`config.mk`:
```
export PLATFORM = asap7
export DESIGN_NAME = param_counter
export DESIGN_NICKNAME = d
export VERILOG_FILES = /design/src/rtl/param_counter.sv
export SDC_FILE = /design/constraint.sdc
export NUM_CORES = 1
export LEC_CHECK = 0
export ABC_CLOCK_PERIOD_IN_PS = 300
export BUFFER_PORTS_ARGS = -buffer_cell BUFx2_ASAP7_75t_R
export CAP_MARGIN = 25
export CORE_AREA = 1 1 9.6 7.7
export CORNER = BC
export DETAILED_ROUTE_END_ITERATION = 10
export DIE_AREA = 0 0 10.6 8.7
export SETUP_SLACK_MARGIN = 5.0
export SLEW_MARGIN = 25
export SYNTH_ARGS = -nofsm -noshare
export SYNTH_HDL_FRONTEND = slang
export SYNTH_SLANG_ARGS = --single-unit
```
`constraint.sdc`:
```
# times in ps, capacitances in fF
create_clock -name clk -period 300 [get_ports clk]
set_input_delay 75 -clock clk [delete_from_list [all_inputs] [get_ports clk]]
set_output_delay 75 -clock clk [all_outputs]
set_load 1 [all_outputs]
```
`src/rtl/param_counter.sv`:
```
// param_counter: up/down counter with wrap, saturate and one-shot modes.
// Reset is synchronous and active-low (rst_n). tc and done are registered.
// Optional prescaler: define COUNTER_PRESCALE_EN so that a step happens only on
// every PRESCALE-th qualifying cycle. With the macro undefined the prescaler is
// not built and every qualifying cycle steps.
module param_counter #(
  parameter int WIDTH    = 8,
  parameter int PRESCALE = 4
) (
  input  logic             clk,
  input  logic             rst_n,
  input  logic             en,
  input  logic             load,
  input  logic [WIDTH-1:0] load_val,
  input  logic             up_dn,
  input  logic [1:0]       mode,
  input  logic [WIDTH-1:0] limit,
  output logic [WIDTH-1:0] count,
  output logic             tc,
  output logic             done
);

  localparam logic [1:0] MODE_WRAP     = 2'b00;
  localparam logic [1:0] MODE_SAT      = 2'b01;
  localparam logic [1:0] MODE_ONESHOT  = 2'b10;
  localparam logic [1:0] MODE_RESERVED = 2'b11;

  // Legal parameter window; an out-of-range build never steps.
  localparam bit CFG_OK = (WIDTH >= 2) && (WIDTH <= 32) &&
                          (PRESCALE >= 2) && (PRESCALE <= 256);

  logic [WIDTH-1:0] r_count;
  logic [WIDTH-1:0] r_count_next;
  logic             r_tc;
  logic             r_tc_next;
  logic             r_done;
  logic             r_done_next;

  logic             w_qualify;
  logic             w_tick;
  logic             w_step;
  logic             w_term;
  logic             w_wrap_mode;
  logic             w_oneshot_mode;
  logic [WIDTH-1:0] w_inc;
  logic [WIDTH-1:0] w_dec;

  // A cycle qualifies for counting (and for advancing the prescaler) only
  // when enabled, not loading and not parked in one-shot completion.
  assign w_qualify = en & ~load & ~r_done;

`ifdef COUNTER_PRESCALE_EN
  localparam int             PW      = (PRESCALE > 2) ? $clog2(PRESCALE) : 1;
  localparam logic [PW-1:0]  PS_LAST = PW'(PRESCALE - 1);

  logic [PW-1:0] r_ps;

  // Prescaler: free-runs 0..PRESCALE-1 on qualifying cycles; load/reset clear it.
  always_ff @(posedge clk) begin
    if (!rst_n || load) begin
      r_ps <= '0;
    end else if (w_qualify) begin
      r_ps <= (r_ps == PS_LAST) ? '0 : r_ps + PW'(1);
    end
  end

  assign w_tick = CFG_OK && (r_ps == PS_LAST);
`else
  assign w_tick = CFG_OK;
`endif

  assign w_step         = w_qualify & w_tick;
  assign w_inc          = r_count + WIDTH'(1);
  assign w_dec          = r_count - WIDTH'(1);
  assign w_wrap_mode    = (mode == MODE_WRAP) || (mode == MODE_RESERVED);
  assign w_oneshot_mode = (mode == MODE_ONESHOT);
  // Up: at or beyond limit is terminal (covers a load above limit).
  assign w_term         = up_dn ? (r_count >= limit) : (r_count == '0);

  // Next-state: load beats step beats hold; tc only on a non-terminal arrival.
  always_comb begin
    r_count_next = r_count;
    r_done_next  = r_done;
    r_tc_next    = 1'b0;
    if (load) begin
      r_count_next = load_val;
      r_done_next  = 1'b0;
    end else if (w_step) begin
      if (w_term) begin
        if (w_wrap_mode) begin
          r_count_next = up_dn ? '0 : limit;
        end else if (w_oneshot_mode) begin
          r_done_next = 1'b1;
        end
        // MODE_SAT holds count with no flag.
      end else if (up_dn) begin
        r_count_next = w_inc;
        r_tc_next    = (w_inc == limit);
      end else begin
        r_count_next = w_dec;
        r_tc_next    = (w_dec == '0);
      end
    end
  end

  // State registers with synchronous active-low reset.
  always_ff @(posedge clk) begin
    if (!rst_n) begin
      r_count <= '0;
      r_tc    <= 1'b0;
      r_done  <= 1'b0;
    end else begin
      r_count <= r_count_next;
      r_tc    <= r_tc_next;
      r_done  <= r_done_next;
    end
  end

  assign count = r_count;
  assign tc    = r_tc;
  assign done  = r_done;

  // MODE_SAT is named for readability; saturate is the default hold path.
  logic w_unused_sat;
  assign w_unused_sat = (mode == MODE_SAT);

endmodule

```
==> results of run 1 <==
==> area by class of cell <==
| class | count | area (um2) |
|---|---|---|
| fill | 318 | 30.5 |
| multi-input combinational | 129 | 16.4 |
| timing repair buffer | 39 | 2.95 |
| sequential | 10 | 2.92 |
| tap | 48 | 1.40 |
| inverter | 17 | 0.787 |
| clock buffer | 4 | 0.335 |
==> state kept, by name, indices dropped and copies added, names as in the netlist <==
signal  cells
count       8
tc          1
done        1
==> metrics by stage <==
step                      cell area [um2]  power, mW  cells  setup slack (ps)  hold slack, ps
after floorplan                      21.5      0.187    169              64.4            52.6
after global routing                 24.8      0.254    247              40.9            55.5
after global placement               24.4      0.206    243              27.2            53.1
final                                24.8      0.246    247              45.4            54.3
after detailed placement             24.4      0.207    243              23.7            54.0
after CTS                            24.8      0.246    247              47.5            54.4
==> report_power, final <==
| group | internal, mW | switching (mW) |
|---|---|---|
| registers | 0.0568 | 0.0110 |
| clock network | 0.0214 | 0.0189 |
| logic | 0.0706 | 0.0673 |
==> path summary, 6_finish.rpt <==
path	startpoint	to	slack, ps	cells past startpoint
min	done	done	54	2
max reg2reg	count[5]	count[2]	45	6
max	count[5]	count[2]	45	6
min reg2reg	done	done	54	2
==> kinds of logic after synthesis <==
kind of cell / Yosys count / synth area share [%]
AO/OA/AOI/OAI: 60 / 39.7
XOR/XNOR: 12 / 9.16
adder cells (fa/ha/maj): 1 / 0.611
buffers and inverters: 30 / 10.2
flip-flops: 10 / 13.6
AND/OR/NAND/NOR: 56 / 26.8
==> routing by layer <==
layer  wire length (um)  global-route usage [%]  vias to the layer above
M2                  218                    17.2                      991
M6                    0                       0                        0
M4                   54                    1.64                       19
M3                  221                    11.7                      134
M5                   17                    2.15                        0
M7                    0                       0                        -
M1                    -                       -                      700
==> cells in the final DEF (no fill, tap or decap), types with 3 or more instances in the layout <==
master and n:
AND2x2 8, AND3x1 11, AND4x1 3, AND5x1 3, AO21x1 4, AO221x1 6, AO31x2 6, AO32x1 4
AO33x2 7, AOI21x1 5, BUFx2 35, BUFx3 7, DFFHQNx1 10, INVx1 16, NAND2x1 5, NOR2x1 8
NOR3x1 4, OA21x2 12, OAI21x1 3, OR3x1 5, XNOR2x2 5, XOR2x1 3, XOR2x2 4
==> worst max-delay path, cell delays in order (launching register included) <==
cell      delay (ps)
DFFHQNx1          67
XOR2x2            38
AND4x1            26
AND2x2            19
AO221x1           45
AO33x2            30
AO31x2            18
==> run summary, run 1 <==
The flow ran to the end, and the final reports show no timing, DRC or antenna violations. The sink count of the clock tree is 10. For the clock latency on the worst-skew pair, the log shows 30 ps.

The layout overhead on the synthesized area came out at 15.3%. Clock skew on the completed layout was measured at 1.62 ps. The horizontal die dimension works out to 10.6 um. Total detailed-routing wirelength: 511 um. For this run, the leading register cell type out of synthesis is DFFHQNx1. The number of H-tree levels was 1; the leakage dissipation was 14.4 nW.

The site row count was 24. For this run the aggregate overflow at the end of global routing stands at 0. The cell area that synthesis handed to floorplanning was 21.5 um2.

Gates resized during post-CTS repair numbered 0. After detailed routing, the number of remaining DRC violations is 0. The tools report the number of warnings printed during yosys synthesis as 1. STA classifies the critical path startpoint as a flip-flop. In the final design database the tool counted 223 nets. The first detailed-routing pass took 4 iterations. Summed over all instances, the cell type with the most area after synthesis is DFFHQNx1. The run gives 0 as the cts-stage hold buffer count. For the synthesized netlist cell count, the log shows 169. The clock tree root driver cell was BUFx2. TritonCTS built the clock tree. Entering global routing, the biggest net connects 17 pins. The wire-length estimate of the detail-placed layout is 404 um. Cells with a size suffix above 1 make up 50.3% of the layout. Clock tree synthesis inserted a total of 3 buffers. Post-route antenna net violation count: 0. The tools report the number of max-cap violations as 0. At the pin with the least slew margin, the transition time is 74.8 ps.

Summing the sequential cell areas from Yosys gives 13.6% of the chip area. In this run the worst path has a maximum fanout of 10. For the final routed database, the setup TNS stands at 0 ps.

The tools report the effective utilization at floorplan as 38.9%. The I/O pin count is 33. VDD sags by at most 0.00191 V. By count the netlist is led by 16 x INVx1, 12 x OA21x2, 11 x AND3x1. The first global-routing pass estimated 803 um of wire. The worst endpoint data arrival time is 277 ps, and the antenna diode count is 0.

Number of buffers added for setup after CTS: 0. By area the synthesized netlist is led by DFFHQNx1 14%, AO31x2 6.5%, OA21x2 5.7%, AO33x2 4.7%, AND3x1 4.5%. Count of final setup violators: 0.

The worst relative slew slack is 76.6%, and the required time at the endpoint of the critical path is 323 ps. The routed layout has 1844 vias. In this run the power density over the cells is 9930 mW/mm2. The tools report the total count of hold-check failures in the final report as 0. The count of pins over their slew limit was 0; the average wire per cell in the routed design was 2.07 um. Standard cell core area: 55.3 um2. In this run the deepest clock path goes through 2 buffers. In the global route stage, overall resource usage came out at 6.68%. For the DRC marker count from the first detailed-route iteration, the log shows 58.

Setup repair after global routing left no endpoint under its margin. The minimum period implied by the final worst setup slack is 255 ps, and the async set-reset flop share out of synthesis is 0%. The tools report the number of distinct library cells after synthesis as 43. Dividing the synthesized area by the synthesized cell count gives 0.127 um2.

The final critical path takes up 84.9% of the cycle. The number of buffers inserted by port buffering was 32; the detailed-route vias per instance was 7.47. The number of global-route vias before repair is 1666.

The tools report the highest achievable clock rate as 3.93 GHz. The die covers 92.2 um2. For the final weighted congestion of routability-driven global placement, the log shows 0.528.

The net count after synthesis was 192. The min-delay analysis places its worst path in the category flip-flop to flip-flop. The setup path with the least slack is of type flip-flop to flip-flop.

The number of register bits inferred by synthesis came out at 10. In this run the biggest area consumer among cell types represents 13.6% of the synthesized area. Yosys instantiated no cell more often than INVx1. For the end-of-flow core utilization, the log shows 44.8%. Clock-pin slew was measured on the worst setup and hold paths at 16 ps. STA classifies the critical path endpoint as a flip-flop. Measured along the y axis, the die boundary spans 8.70 um.
Power figures use the tool's default switching activity.
==> inputs of run 2 (changes only) <==
Settings changed: ABC_CLOCK_PERIOD_IN_PS 300 to 230.
Clock period 300 ps to 230 ps, I/O delays scaled along.
==> run 2 against run 1 <==
Net effect:
- sequential power increased by 27%
- total power rose by 35%
- final cell count is 8.1% higher
- cell area grew 8.3%
- combinational power increased by 51%
- via count grew 2.8%
- flip-flop and latch count is the same
- register-to-register slack lost 34 ps
- first-iteration DRC count grew 36%
- worst hold slack got worse by 10 ps
- non-clock buffer count grew 21
- largest power group unchanged
- die area unchanged
==> run summary, run 2 (same netlist as run 1, synthesis figures left out) <==
The run finished with clean final reports. The logs give 3 (unchanged) for the number of buffers added by the clock tree synthesis step and 28 ps (about the same) for the clock latency on the worst-skew pair. In this run the worst hold path is classified as primary input to flip-flop. The antenna diode count came out at 0 (unchanged). Standard cell core area: 55.3 um2 (unchanged). Critical path endpoint category: a flip-flop. The logs give 26.8 um2 (+8.3%) for the final instance area and 1 (unchanged) for the number of H-tree levels. Leaving out fill and tap cells, the most frequent cells in the layout are 35 x BUFx2, 23 x BUFx3, 16 x INVx1, 12 x OA21x2, 11 x AND3x1. The total negative slack for setup checks was 0 ps (unchanged). The share of final-layout standard cells stronger than drive strength 1 was 56.2% (+5.9 points); the number of flip-flops under the largest register name was 8 (unchanged). The top fanout value on the critical path was 10 (unchanged); the clock tree buffer depth was 2 (unchanged). Number of global-route vias before repair: 1754 (+5.3%). The logs give 0 (unchanged) for the count of pins over their slew limit and 6.93% (+0.25 points) for the global routing usage summed across all routing layers. STA classifies the critical path startpoint as a flip-flop.

Leaving out fill and tap cells, the most frequent cell in the layout is BUFx2. Tracing the worst setup path back leads to its startpoint at count[5]. The iteration count of the initial detailed-routing pass is 5 (+1), and the minimum period implied by the final worst setup slack is 219 ps (-36.0 ps).

The power density over the cells came out at 12400 mW/mm2 (+25%). The horizontal die dimension was 10.6 um (unchanged); the portion of total power attributed to the clock network was 11.5% (-4.9 points). For the number of max-cap violations, the log shows 0 (unchanged). The number of nets in the finished design was 244 (+9.4%); the detailed-route vias per instance was 7.10 (-4.9%). The clock-pin slew on the worst setup and hold paths is 13 ps (-3 ps), and the overflow left after global routing is 0 (unchanged).

The sink count of the clock tree was 10 (unchanged); the fraction of power consumed by combinational cells was 62.6% (+6.6 points). The logs give 0.00253 V (+32%) for the peak ir drop on the vdd network and 38.9% (unchanged) for the effective utilization at floorplan. The tree is rooted in a BUFx2. The tools report the HPWL after detailed placement as 427 um (+5.8%).

For the sequential fraction of design power, the log shows 25.9% (-1.7 points). The total length of routed M3 wires was 225 um (+1.8%); the average wire per cell in the routed design was 1.96 um (-5.1%). The switching power share of the total was 38.4% (-1.1 points).

The worst register-to-register path begins at count[5]. Die outline height: 8.70 um (unchanged). The highest achievable clock rate was 4.57 GHz (+16%). The post-route antenna net violation count was 0 (unchanged). The layout overhead on the synthesized area works out to 24.8%. DRC marker count from the first detailed-route iteration: 79 (+36%). The area of placed instances was 26.6 um2 (+8.7%). For the total power draw, the log shows 0.332 mW (+35%). TritonCTS built the clock tree. The global-route wire length before repair was 834 um (+3.9%). The total count of hold-check failures in the final report came out at 0 (unchanged). The run gives 92.2 um2 (unchanged) as the full die area. Following the worst setup path forward leads to its endpoint at count[3]. For the routed via count, the log shows 1895 (+2.8%).

The M4 wire length came out at 54 um (unchanged). For the M2 wire length, the log shows 224 um (+2.8%). Largest net degree at the start of global routing: 17 (unchanged).

For the worst relative slew slack, the log shows 80.1% (+3.4 points). The critical setup path kind was flip-flop to flip-flop. Setup repair after global routing left no endpoint under its margin. The worst register-to-register path ends at count[3].

The cts-stage hold buffer count is 0 (unchanged). The count of final setup violators is 0 (unchanged), and the DRC violation count after routing is 0 (unchanged). The net load switching power is 0.127 mW (+31%). The logs give 1.57 ps (-0.0500 ps) for the worst-case clock skew and 251 ps (-71 ps) for the required time at the endpoint of the critical path.

The number of buffers inserted by port buffering is 32 (unchanged), and the fraction of the cycle the final worst path needs is 95.0% (+10 points). The internal power of the cells is 0.204 mW (+37%). The run gives 310 (-2.5%) as the number of fillers in the final layout. The register-to-register path setup slack came out at 11 ps (-34 ps).

The depth of the worst register-to-register path works out to 7 (+1). The tools report the leakage dissipation as 16.5 nW (+15%). The total detailed-routing wirelength was 524 um (+2.5%); the transition time of the tightest slew-check pin was 63.8 ps (-11.0 ps). The final weighted congestion of routability-driven global placement is 0.535 (+1.5%). The I/O pin count was 33 (unchanged); the site row count was 24 (unchanged). For the worst endpoint data arrival time, the log shows 240 ps (-37 ps).
[run 2: cell types whose count changed in the layout (fill, tap and decap cells not counted)]
| cell | delta |
|---|---|
| DFFHQNx1 | -3 |
| BUFx4f | -1 |
| BUFx3 | +16 |
| BUFx6f | +5 |
| DFFHQNx2 | +3 |
[run 2: through the flow]
step	hold slack, ps	worst slack (ps)	instances	util (%)
CTS	44.1	7.78	267	48.4
global placement	53.8	-8.04	264	48.0
global route	44.7	6.15	267	48.5
finish	44.1	11.4	267	48.5
detailed placement	53.9	-10.4	264	48.0
floorplan	52.6	11.9	169	-
[run 2: per-layer routing]
metal  global-route usage, %  share of wire, %  up-vias
M7                         0                 0        -
M6                         0                 0        0
M5                      2.06               3.6        0
M4                      1.51                10       26
M3                      12.6                43      138
M2                      17.5                43      991
M1                         -                 -      740
[run 2: critical path, cell delays in order, from the launching register on]
cell,delay (ps)
DFFHQNx2,54
XOR2x2,30
AND4x1,24
AND2x2,19
AO221x1,23
BUFx6f,17
AO33x2,23
AO31x2,18
[run 2: worst min-delay path by stage]
| stage | start | endpoint | slack [ps] | cells past startpoint |
|---|---|---|---|---|
| global placement | done | done | 54 | 2 |
| detailed placement | done | done | 54 | 2 |
| global route | load_val[7] | count[7] | 45 | 3 |
| floorplan | done | done | 53 | 2 |
| finish | load_val[7] | count[7] | 44 | 3 |
| CTS | load_val[7] | count[7] | 44 | 3 |
[run 2: final cells by class]
type	instances	area, um2	share of cell area, %
clock buffers	3	0.219	0.815
inverters	17	0.787	2.93
flip-flops and latches	10	2.96	11.0
multi-input cells	129	16.4	61.1
repair buffers	60	5.07	18.9
well taps	48	1.40	5.22
[run 2: power by group through the flow]
stage	Sequential [mW]	Clock [mW]	Combinational [mW]
2_1_floorplan	0.0796	0	0.164
3_3_place_gp	0.0871	0	0.206
3_5_place_dp	0.0867	0	0.208
4_1_cts	0.0851	0.0385	0.208
5_1_grt	0.0864	0.0400	0.215
6_report	0.0858	0.0381	0.208
[run 2: what timing repair did]
item	CTS	global route
setup buffers	0	0
gates resized for setup	0	3
setup endpoints to repair	0	8
==> inputs of run 3 (changes only) <==
Settings changed: CTS_BUF_LIST set to BUFx4_ASAP7_75t_R.
==> run 3 against run 2 <==
Net effect:
- routed wire length up 1.5%
- first-iteration DRC count decreased by 13%
- combinational power about the same
- critical path depth stayed put
- non-clock buffer count is the same
- count of clock-buffer cells in the layout did not move
- sequential power about the same
- flip-flop and latch count unchanged
- via count up 1.4%
- critical path type unchanged
- highest routed layer unchanged
==> run summary, run 3 (same netlist as run 1, synthesis figures left out) <==
The run finished with clean final reports. In the layout the commonest cells are 32 x BUFx2, 23 x BUFx3, 16 x INVx1, 12 x OA21x2, 11 x AND3x1. The tools report the M2 wire length as 233 um (+4.0%).

The tools report the peak ir drop on the vdd network as 0.00312 V (+23%). For the standard cell core area, the log shows 55.3 um2 (unchanged). For the area of combinational cells with multiple inputs, the log shows 16.4 um2 (unchanged). The global-route wire length before repair was 836 um (+0.24%); the buffers plus inverters on the worst setup path was 1 (unchanged).

For the total count of hold-check failures in the final report, the log shows 0 (unchanged). The share of final-layout standard cells stronger than drive strength 1 works out to 55.7% (-0.46 points). For the final weighted congestion of routability-driven global placement, the log shows 0.535 (unchanged). For the end-of-flow core utilization, the log shows 48.7% (+0.13 points). STA classifies the critical path startpoint as a flip-flop. The path class of the tightest hold or removal check is primary input to flip-flop. For the effective utilization at floorplan, the log shows 38.9% (unchanged). The tools report the DRC violation count after routing as 0 (unchanged). The depth of the worst register-to-register path is 7 (unchanged).

The clock-pin slew on the worst setup and hold paths is 10 ps (-2 ps). Setup repair after global routing left no endpoint under its margin. The global routing usage summed across all routing layers was 6.96% (+0.024 points); the total detailed-routing wirelength was 532 um (+1.5%). The area of placed instances was 26.6 um2 (unchanged). For the number of global-route vias before repair, the log shows 1753 (-0.057%).

For the number of buffers added by the clock tree synthesis step, the log shows 3 (unchanged). The clock latency on the worst-skew pair was 35 ps (+7 ps); the M4 wire length was 48 um (-11%). The power density over the cells came out at 12900 mW/mm2 (+4.1%).

The tools report the clock tree buffer depth as 2 (unchanged). The minimum period implied by the final worst setup slack came out at 220 ps (+1.73 ps). The number of standard cells in the final layout excluding fillers came out at 267 (unchanged). The logs give 427 um (unchanged) for the HPWL after detailed placement and 232 um (+3.1%) for the total length of routed M3 wires. The total power draw was 0.346 mW (+4.4%); the die outline height was 8.70 um (unchanged).

Walking the worst path, the cells encountered are AND2x2 -> AND5x2 -> OR3x1 -> AO221x1 -> BUFx6f -> AO33x2 -> AO21x2. The logs give 4 (-1) for the iteration count of the initial detailed-routing pass and 0 (unchanged) for the count of pins over their slew limit. The run gives 79.2% (-0.87 points) as the worst relative slew slack. The critical path is of the flip-flop to flip-flop type. The number of flip-flops under the largest register name is 8 (unchanged). The logs give 0 (unchanged) for the antenna diode count and 0 (unchanged) for the number of max-cap violations. The path with the worst hold slack has its endpoint at count[7]. The leakage dissipation was 16.5 nW (+0.35%); the average wire per cell in the routed design was 1.99 um (+1.5%). The run gives 0 (unchanged) as the count of final setup violators.

STA classifies the critical path endpoint as a flip-flop. Cts-stage hold buffer count: 0 (unchanged). The run gives 33 (unchanged) as the I/O pin count.

The number of buffers inserted by port buffering was 32 (unchanged). The tools report the full die area as 92.2 um2 (unchanged). The total negative slack for setup checks is 0 ps (unchanged), and the number of placed instances with taps included is 264 (unchanged).

The top fanout value on the critical path was 10 (unchanged). Transition time of the tightest slew-check pin: 66.6 ps (+2.78 ps). The final instance area was 26.9 um2 (+0.27%).

Broken down by cell family, the worst path's largest delay share belongs to simple AND/OR/NAND/NOR gates. The combined flip-flop and latch cell area is 2.95 um2 (-0.49%), and the number of H-tree levels is 1 (unchanged). The DRC marker count from the first detailed-route iteration is 69 (-13%). The tools report the worst-case clock skew as 1.11 ps (-0.463 ps). Slowest library cell on the worst path: DFFHQNx1. The sink count of the clock tree was 10 (unchanged).

For the required time at the endpoint of the critical path, the log shows 262 ps (+11 ps). The largest net degree at the start of global routing came out at 17 (unchanged). The number of cells on the worst hold path is 3 (unchanged), and the post-route antenna net violation count is 0 (unchanged).

TritonCTS built the clock tree. The worst stage delay on the critical path came out at 55 ps (about the same). The tools report the startpoint of the tightest hold check path as load_val[7]. The register-to-register path setup slack is 10 ps (-2 ps), and the horizontal die dimension is 10.6 um (unchanged).

The logs give 244 (unchanged) for the number of nets in the finished design and 1921 (+1.4%) for the routed via count. The tools report the highest achievable clock rate as 4.54 GHz (-0.78%). The critical register-to-register path endpoint is count[1].

After detailed routing, no signal wire sits above M5. The worst endpoint data arrival time is 253 ps (+13 ps), and the fraction of the cycle the final worst path needs is 95.8% (+0.75 points). The commonest non-fill, non-tap cell in the layout is BUFx2.

The detailed-route vias per instance works out to 7.19 (+1.4%). The site row count is 24 (unchanged). The number of fillers in the final layout is 310 (unchanged). The startpoint of the most critical register-to-register path was count[6]. CTS placed an instance of BUFx4 at the clock tree root. The overflow left after global routing is 0 (unchanged), and the layout overhead on the synthesized area is 25.2%.
-- run 3: worst max path at each step --
| stage | startpoint | to | slack [ps] | cells past startpoint |
|---|---|---|---|---|
| 3_5_place_dp | limit[5] | count[6] | -10 | 8 |
| 2_1_floorplan | limit[5] | count[0] | 12 | 7 |
| 3_3_place_gp | limit[5] | count[2] | -8 | 8 |
| 5_1_grt | count[6] | count[3] | 5 | 7 |
| 4_1_cts | count[5] | count[2] | 8 | 7 |
| 6_report | count[6] | count[1] | 10 | 7 |
-- run 3: metrics by stage --
stage / setup slack, ps / hold slack (ps)
2_1_floorplan: 11.9 / 52.6
3_3_place_gp: -8.04 / 53.8
3_5_place_dp: -10.4 / 53.9
4_1_cts: 8.21 / 38.4
5_1_grt: 5.35 / 39.5
6_report: 9.67 / 38.2
-- run 3: metal layers --
metal	global-route usage, %	vias up
M7	0	-
M6	0	0
M5	2.06	0
M4	1.51	21
M3	12.7	138
M2	17.6	1022
M1	-	740
-- run 3: area by class of cell --
class	count	share of cell area (%)
clock buffers	3	1.14
flip-flops and latches	10	10.9
inverters	17	2.93
well taps	48	5.20
repair buffers	60	18.9
multi-input cells	129	60.9
-- run 3: worst min-delay path, stage by stage --
cell and delay (ps):
BUFx2 11, OAI21x1 8, AOI211x1 7
-- run 3: repair_timing --
action | in CTS | in global routing
endpoints found under the setup margin | 0 | 8
setup buffers | 0 | 0
gates resized for setup | 0 | 2
-- run 3: power breakdown --
group	switching, mW	internal (mW)	total (mW)
Combinational	0.0966	0.112	0.209
Sequential	0.0109	0.0749	0.0858
Clock	0.0208	0.0311	0.0519
Total	0.128	0.218	0.346
